### src/rtl/bcd_tick_pkg.sv
// Shared constants and helpers for the BCD tick counter.
package bcd_tick_pkg;

  localparam int unsigned BCD_W = 4;
  localparam int unsigned SSD_W = 7;

  // Active-low a..g patterns for digits 0..9 (segment a is the MSB)
  localparam logic [SSD_W-1:0] SSD_PATTERN [10] = '{
    7'b0000001, 7'b1001111, 7'b0010010, 7'b0000110, 7'b1001100,
    7'b0100100, 7'b0100000, 7'b0001111, 7'b0000000, 7'b0001100
  };

  localparam logic [SSD_W-1:0] SSD_BLANK = 7'b1111111;

  // Clamp an out-of-range nibble to 9
  function automatic logic [BCD_W-1:0] bcd_sanitise(input logic [BCD_W-1:0] n);
    return (n > 4'd9) ? 4'd9 : n;
  endfunction

  // Segment lookup; codes above 9 blank the digit
  function automatic logic [SSD_W-1:0] ssd_lookup(input logic [BCD_W-1:0] d);
    if (d > 4'd9) return SSD_BLANK;
    return SSD_PATTERN[d];
  endfunction

endpackage

### src/rtl/bcd_tick_counter_digit.sv
// One BCD digit of the ripple chain: load, or step up/down with carry/borrow out.
module bcd_digit
  import bcd_tick_pkg::*;
(
  input  logic             clk_i,
  input  logic             rst_ni,
  input  logic             step_i,
  input  logic             up_i,
  input  logic             load_i,
  input  logic [BCD_W-1:0] load_val_i,
  output logic [BCD_W-1:0] digit_o,
  output logic             carry_o,
  output logic             borrow_o
);

  logic [BCD_W-1:0] digit_q, digit_d;

  // Next digit value: load wins over step
  always_comb begin
    digit_d = digit_q;
    if (load_i) begin
      digit_d = load_val_i;
    end else if (step_i) begin
      if (up_i) digit_d = (digit_q == 4'd9) ? '0 : digit_q + 4'd1;
      else      digit_d = (digit_q == '0) ? 4'd9 : digit_q - 4'd1;
    end
  end

  // Digit register
  always_ff @(posedge clk_i or negedge rst_ni) begin
    if (!rst_ni) digit_q <= '0;
    else         digit_q <= digit_d;
  end

  assign digit_o  = digit_q;
  assign carry_o  = step_i &  up_i & (digit_q == 4'd9);
  assign borrow_o = step_i & ~up_i & (digit_q == '0);

endmodule

### src/rtl/bcd_tick_counter.sv
// N-digit BCD counter with prescaler, up/down, pause, clear/load and wrap pulse.
// Define BCD_TICK_SSD_DECODE_EN to build the seven-segment decoder; otherwise HEX is all ones.
module bcd_tick_counter
  import bcd_tick_pkg::*;
#(
  parameter int unsigned DIGITS   = 3,
  parameter int unsigned TICK_DIV = 50000000,
  parameter int unsigned TICK_W   = 26
) (
  input  logic                      CLOCK_50,
  input  logic                      RESET_N,
  input  logic                      EN,
  input  logic                      CLR,
  input  logic                      UP,
  input  logic                      LOAD,
  input  logic [BCD_W*DIGITS-1:0]   LOAD_VAL,
  output logic [BCD_W*DIGITS-1:0]   COUNT,
  output logic                      TICK,
  output logic                      WRAP,
  output logic [SSD_W*DIGITS-1:0]   HEX
);

  localparam logic [TICK_W-1:0] P_LAST = TICK_W'(TICK_DIV - 1);

  logic [TICK_W-1:0]       p_q, p_d;
  logic                    tick_q, wrap_q;
  logic                    load_any;
  logic                    step_ev;
  logic [DIGITS:0]         chain;
  logic [DIGITS-1:0]       carry, borrow;
  logic [BCD_W*DIGITS-1:0] load_val_s;

  assign load_any = CLR | LOAD;
  assign step_ev  = EN & ~load_any & (p_q == P_LAST);

  // Clear is folded into the digit load path as a load of zero
  always_comb begin
    load_val_s = '0;
    if (!CLR) begin
      for (int unsigned i = 0; i < DIGITS; i++)
        load_val_s[BCD_W*i +: BCD_W] = bcd_sanitise(LOAD_VAL[BCD_W*i +: BCD_W]);
    end
  end

  // Prescaler next state: restart on clear/load, hold when paused
  always_comb begin
    p_d = p_q;
    if (load_any)         p_d = '0;
    else if (EN) p_d = (p_q == P_LAST) ? '0 : p_q + TICK_W'(1);
  end

  assign chain[0] = step_ev;

  for (genvar g = 0; g < DIGITS; g++) begin : g_digit
    bcd_digit u_digit (
      .clk_i      (CLOCK_50),
      .rst_ni     (RESET_N),
      .step_i     (chain[g]),
      .up_i       (UP),
      .load_i     (load_any),
      .load_val_i (load_val_s[BCD_W*g +: BCD_W]),
      .digit_o    (COUNT[BCD_W*g +: BCD_W]),
      .carry_o    (carry[g]),
      .borrow_o   (borrow[g])
    );
    assign chain[g+1] = carry[g] | borrow[g];
  end

  // Prescaler and pulse registers
  always_ff @(posedge CLOCK_50 or negedge RESET_N) begin
    if (!RESET_N) begin
      p_q    <= '0;
      tick_q <= 1'b0;
      wrap_q <= 1'b0;
    end else begin
      p_q    <= p_d;
      tick_q <= step_ev;
      wrap_q <= chain[DIGITS];
    end
  end

  assign TICK = tick_q;
  assign WRAP = wrap_q;

`ifdef BCD_TICK_SSD_DECODE_EN
  // Combinational seven-segment decode of the count register
  always_comb begin
    HEX = '1;
    for (int unsigned i = 0; i < DIGITS; i++)
      HEX[SSD_W*i +: SSD_W] = ssd_lookup(COUNT[BCD_W*i +: BCD_W]);
  end
`else
  assign HEX = '1;
`endif

endmodule

### config.mk
export PLATFORM = asap7
export DESIGN_NAME = bcd_tick_counter
export DESIGN_NICKNAME = d
export VERILOG_FILES = /design/src/rtl/bcd_tick_pkg.sv /design/src/rtl/bcd_tick_counter_digit.sv /design/src/rtl/bcd_tick_counter.sv
export SDC_FILE = /design/constraint.sdc
export NUM_CORES = 1
export LEC_CHECK = 0
export ABC_AREA = 1
export BUFFER_PORTS_ARGS = -buffer_cell BUFx3_ASAP7_75t_R
export CORE_ASPECT_RATIO = 1.25
export CORE_MARGIN = 1
export CORE_UTILIZATION = 60
export CORNER = TC
export CTS_BUF_LIST = BUFx4_ASAP7_75t_R BUFx8_ASAP7_75t_R BUFx16f_ASAP7_75t_R
export CTS_CLUSTER_SIZE = 10
export DETAILED_ROUTE_END_ITERATION = 10
export PLACE_DENSITY = 0.84
export SYNTH_ARGS = -nofsm -noshare
export SYNTH_HDL_FRONTEND = slang
export SYNTH_SLANG_ARGS = --single-unit
### constraint.sdc
# times in ps, capacitances in fF
create_clock -name CLOCK_50 -period 470 [get_ports CLOCK_50]
set_input_delay 47 -clock CLOCK_50 [delete_from_list [all_inputs] [get_ports CLOCK_50]]
set_output_delay 47 -clock CLOCK_50 [all_outputs]
set_load 0.5 [all_outputs]
==> flow_summary.ini <==
[floorplan]
core_sq_um = 79.8
initial_core_util_pct = 61.0
die_area_sq_um = 121
ios = 53
dieWidth_microns = 10.1
fp.dieH_microns = 12.1
fp-row-count = 37

[hold_path]
min_path_type = input port to flop

[cts]
cts_buffer_depth = 2
cts_buffers = 5
cts-root-buf = BUFx4
cts.htree.levels = 2
clock_latency_ps = 57
cts_tree = done
clk_pin_slew_ps = 23
clock_sinks = 40

[sta]
worst_pin_slew_ps = 148
fin_crit_ps = 345
setup_tns_ps = 0
rsz0062_at_grt = false
setup_viol = 0
max_slew_margin_pct = 53.8
drv_slew = 0
min_period_over_period_pct = 73.4
clock_skew_ps = 3.21
hold_viol = 0
max_freq_ghz = 2.90
fin_ws_ps = 125

[drt]
ant_nets = 0
drc = 0
wl_microns = 877
drt-pass1-iter-count = 3
first_iter_violations = 46
wl_per_cell_microns = 1.62
vias = 3345
via_per_inst = 6.19

[placed_design]
dp_slack_ps = 128
place.detailed.hpwl_microns = 729
routabilityCongestion = 0.561
io_buffer_count = 31
dp.cells = 531

[setup_path]
required_ps = 510
crit_path_max_fanout = 10
worst_setup_path_end_kind = flop
worstPathArrival_ps = 385
crit_path_start_kind = flop
critPathKind = flop to flop

[global_routing]
grt_pass1_vias = 3247
grt_use_total_pct = 9.54
grt_max_degree = 41
grt-ovfl-total = 0
grt_pass1_wl_microns = 1500

[power_and_ir_drop]
vdd_drop_max_uv = 1210
power_leakage_uw = 0.0364
p_per_area_nw_per_um2 = 3720
power_uw = 205

[synthesis]
syn_inst = 394
yosys_warnings = 1
synth.avg_cell_area_sq_um = 0.124
syn_area_sq_um = 48.7
synth-seq-cells = 40
ys_types = 36
ys_seq_area_share_pct = 31.1

[final_layout]
final_nets = 483
drive_above_1_share_pct = 24.5
fillCellCount = 442
diodes = 0
area_delta_synth_final_pct = 13.1
layout.cells.non_filler = 540

[status]
status = complete, no violations

[run]
maxCapViolCount = 0
==> logic make-up (layout without fill, tap and decap cells) <==
group,after synthesis,in the layout,share of synthesized area [%]
AOI/OAI and AO/OA,89,89,20.6
xor gates and xnor gates,9,9,2.99
buffers and inverters,87,99,10.4
DFF,40,40,31.1
other,1,61,0.0898
and+or+nand+nor,168,168,34.8
==> layer usage <==
| layer | vias to the layer above | routed length, microns | GRT usage (%) |
|---|---|---|---|
| M2 | 1797 | 295 | 20.0 |
| M1 | 1323 | - | - |
| M6 | 0 | 0 | 0 |
| M5 | 0 | 29 | 2.91 |
| M4 | 32 | 82 | 2.73 |
| M3 | 193 | 470 | 20.8 |
| M7 | - | 0 | 0 |
==> stage by stage <==
stage               cell area, sq um  utilization, %  hold WS, ps
finish                          55.0            68.9         12.5
global route                    55.0            68.9         10.3
CTS                             55.0            68.8         4.48
detailed placement              54.0            67.7         68.9
global placement                54.0            67.7         67.6
floorplan                       51.3               -         25.8
==> path summary, 6_finish.rpt <==
check	start	end	slack, ps	depth (start not counted)
setup / recovery	p_q[13]$_DFFE_PN0P_	g_digit[0].u_digit.digit_o[2]$_DFFE_PN0P_	125	9
hold / removal	LOAD_VAL[3]	g_digit[0].u_digit.digit_o[3]$_DFFE_PN0P_	12	3
setup reg to reg	p_q[13]$_DFFE_PN0P_	g_digit[0].u_digit.digit_o[2]$_DFFE_PN0P_	125	9
hold reg to reg	p_q[14]$_DFFE_PN0P_	p_q[14]$_DFFE_PN0P_	70	1
max in group asynchronous	RESET_N	p_q[2]$_DFFE_PN0P_	417	2
min in group asynchronous	RESET_N	p_q[17]$_DFFE_PN0P_	15	2
==> synthesized netlist by cell type, drive strengths merged <==
library cell | number | area share [%]
AOI22 | 2 | 0.60
OR2 | 1 | 0.18
OAI21 | 23 | 5.5
OR3 | 13 | 2.3
AOI211 | 3 | 1.1
NOR2 | 58 | 12
AND5 | 1 | 0.24
AND3 | 14 | 2.5
BUF | 29 | 4.6
NAND2 | 48 | 9.6
AO32 | 1 | 0.24
AOI21 | 26 | 6.2
NAND3 | 7 | 2.6
XNOR2 | 2 | 0.66
NOR3 | 3 | 0.99
DFFASRHQN | 40 | 31
XOR2 | 7 | 2.3
OA21 | 12 | 2.5
AND4 | 4 | 0.84
AO21 | 18 | 3.3
AND2 | 17 | 3.3
OR4 | 2 | 0.42
INV | 58 | 5.8
TIEHI | 1 | 0.090
AO22 | 2 | 0.54
OAI22 | 2 | 0.60
==> placed cells by master, fill, tap and decap left out, types with 14 or more instances in the layout <==
cell and instances:
AND2x2 15, AND3x1 14, AO21x1 17, AOI21x1 26
BUFx3 32, DFFASRHQNx1 40, INVx1 45, NAND2x1 40
NOR2x1 46, OAI21x1 23, TIEHIx1 61
==> worst max-delay path, stage by stage, from the launching register on <==
cell and delay, ps:
DFFASRHQNx1 82, NOR2x2 28, NAND2x2 24, NOR2x2 17, NAND2x2 17, NOR2x2 21
AOI21x1 73, INVx8 24, AND3x1 27, NOR2x2 10
==> state kept, by name, indices dropped and copies added, names as in the netlist <==
register / flops
TICK: 1
p_q: 26
WRAP: 1
g_digit.u_digit.digit_o: 12
==> cell type report <==
class                   count  area [sq um]  share of cell area [%]
multi-input cells         266          28.4                    51.7
flip-flops and latches     40          15.2                    27.5
repair buffers             33          2.87                    5.22
inverters                  58          2.81                    5.11
tie cells                  61          2.67                    4.85
well taps                  74          2.16                    3.92
clock buffers               7         0.860                    1.56
clock inverters             1        0.0729                   0.132
==> power by group <==
group | switching, uW | internal [uW] | total (uW) | leakage [uW]
sequential | 6.51 | 65.1 | 71.6 | 0.00592
combinational | 38.3 | 27.0 | 65.4 | 0.0293
clock | 33.7 | 34.3 | 68.0 | 0.00115
==> repair_timing <==
| item | 4_1_cts | 5_1_grt |
|---|---|---|
| resized for setup | 0 | 0 |
| setup buffers | 0 | 0 |
| hold buffers | 0 | 1 |
| hold endpoints to repair | 0 | 2 |
No activity file was read; power rests on OpenSTA's default activity.
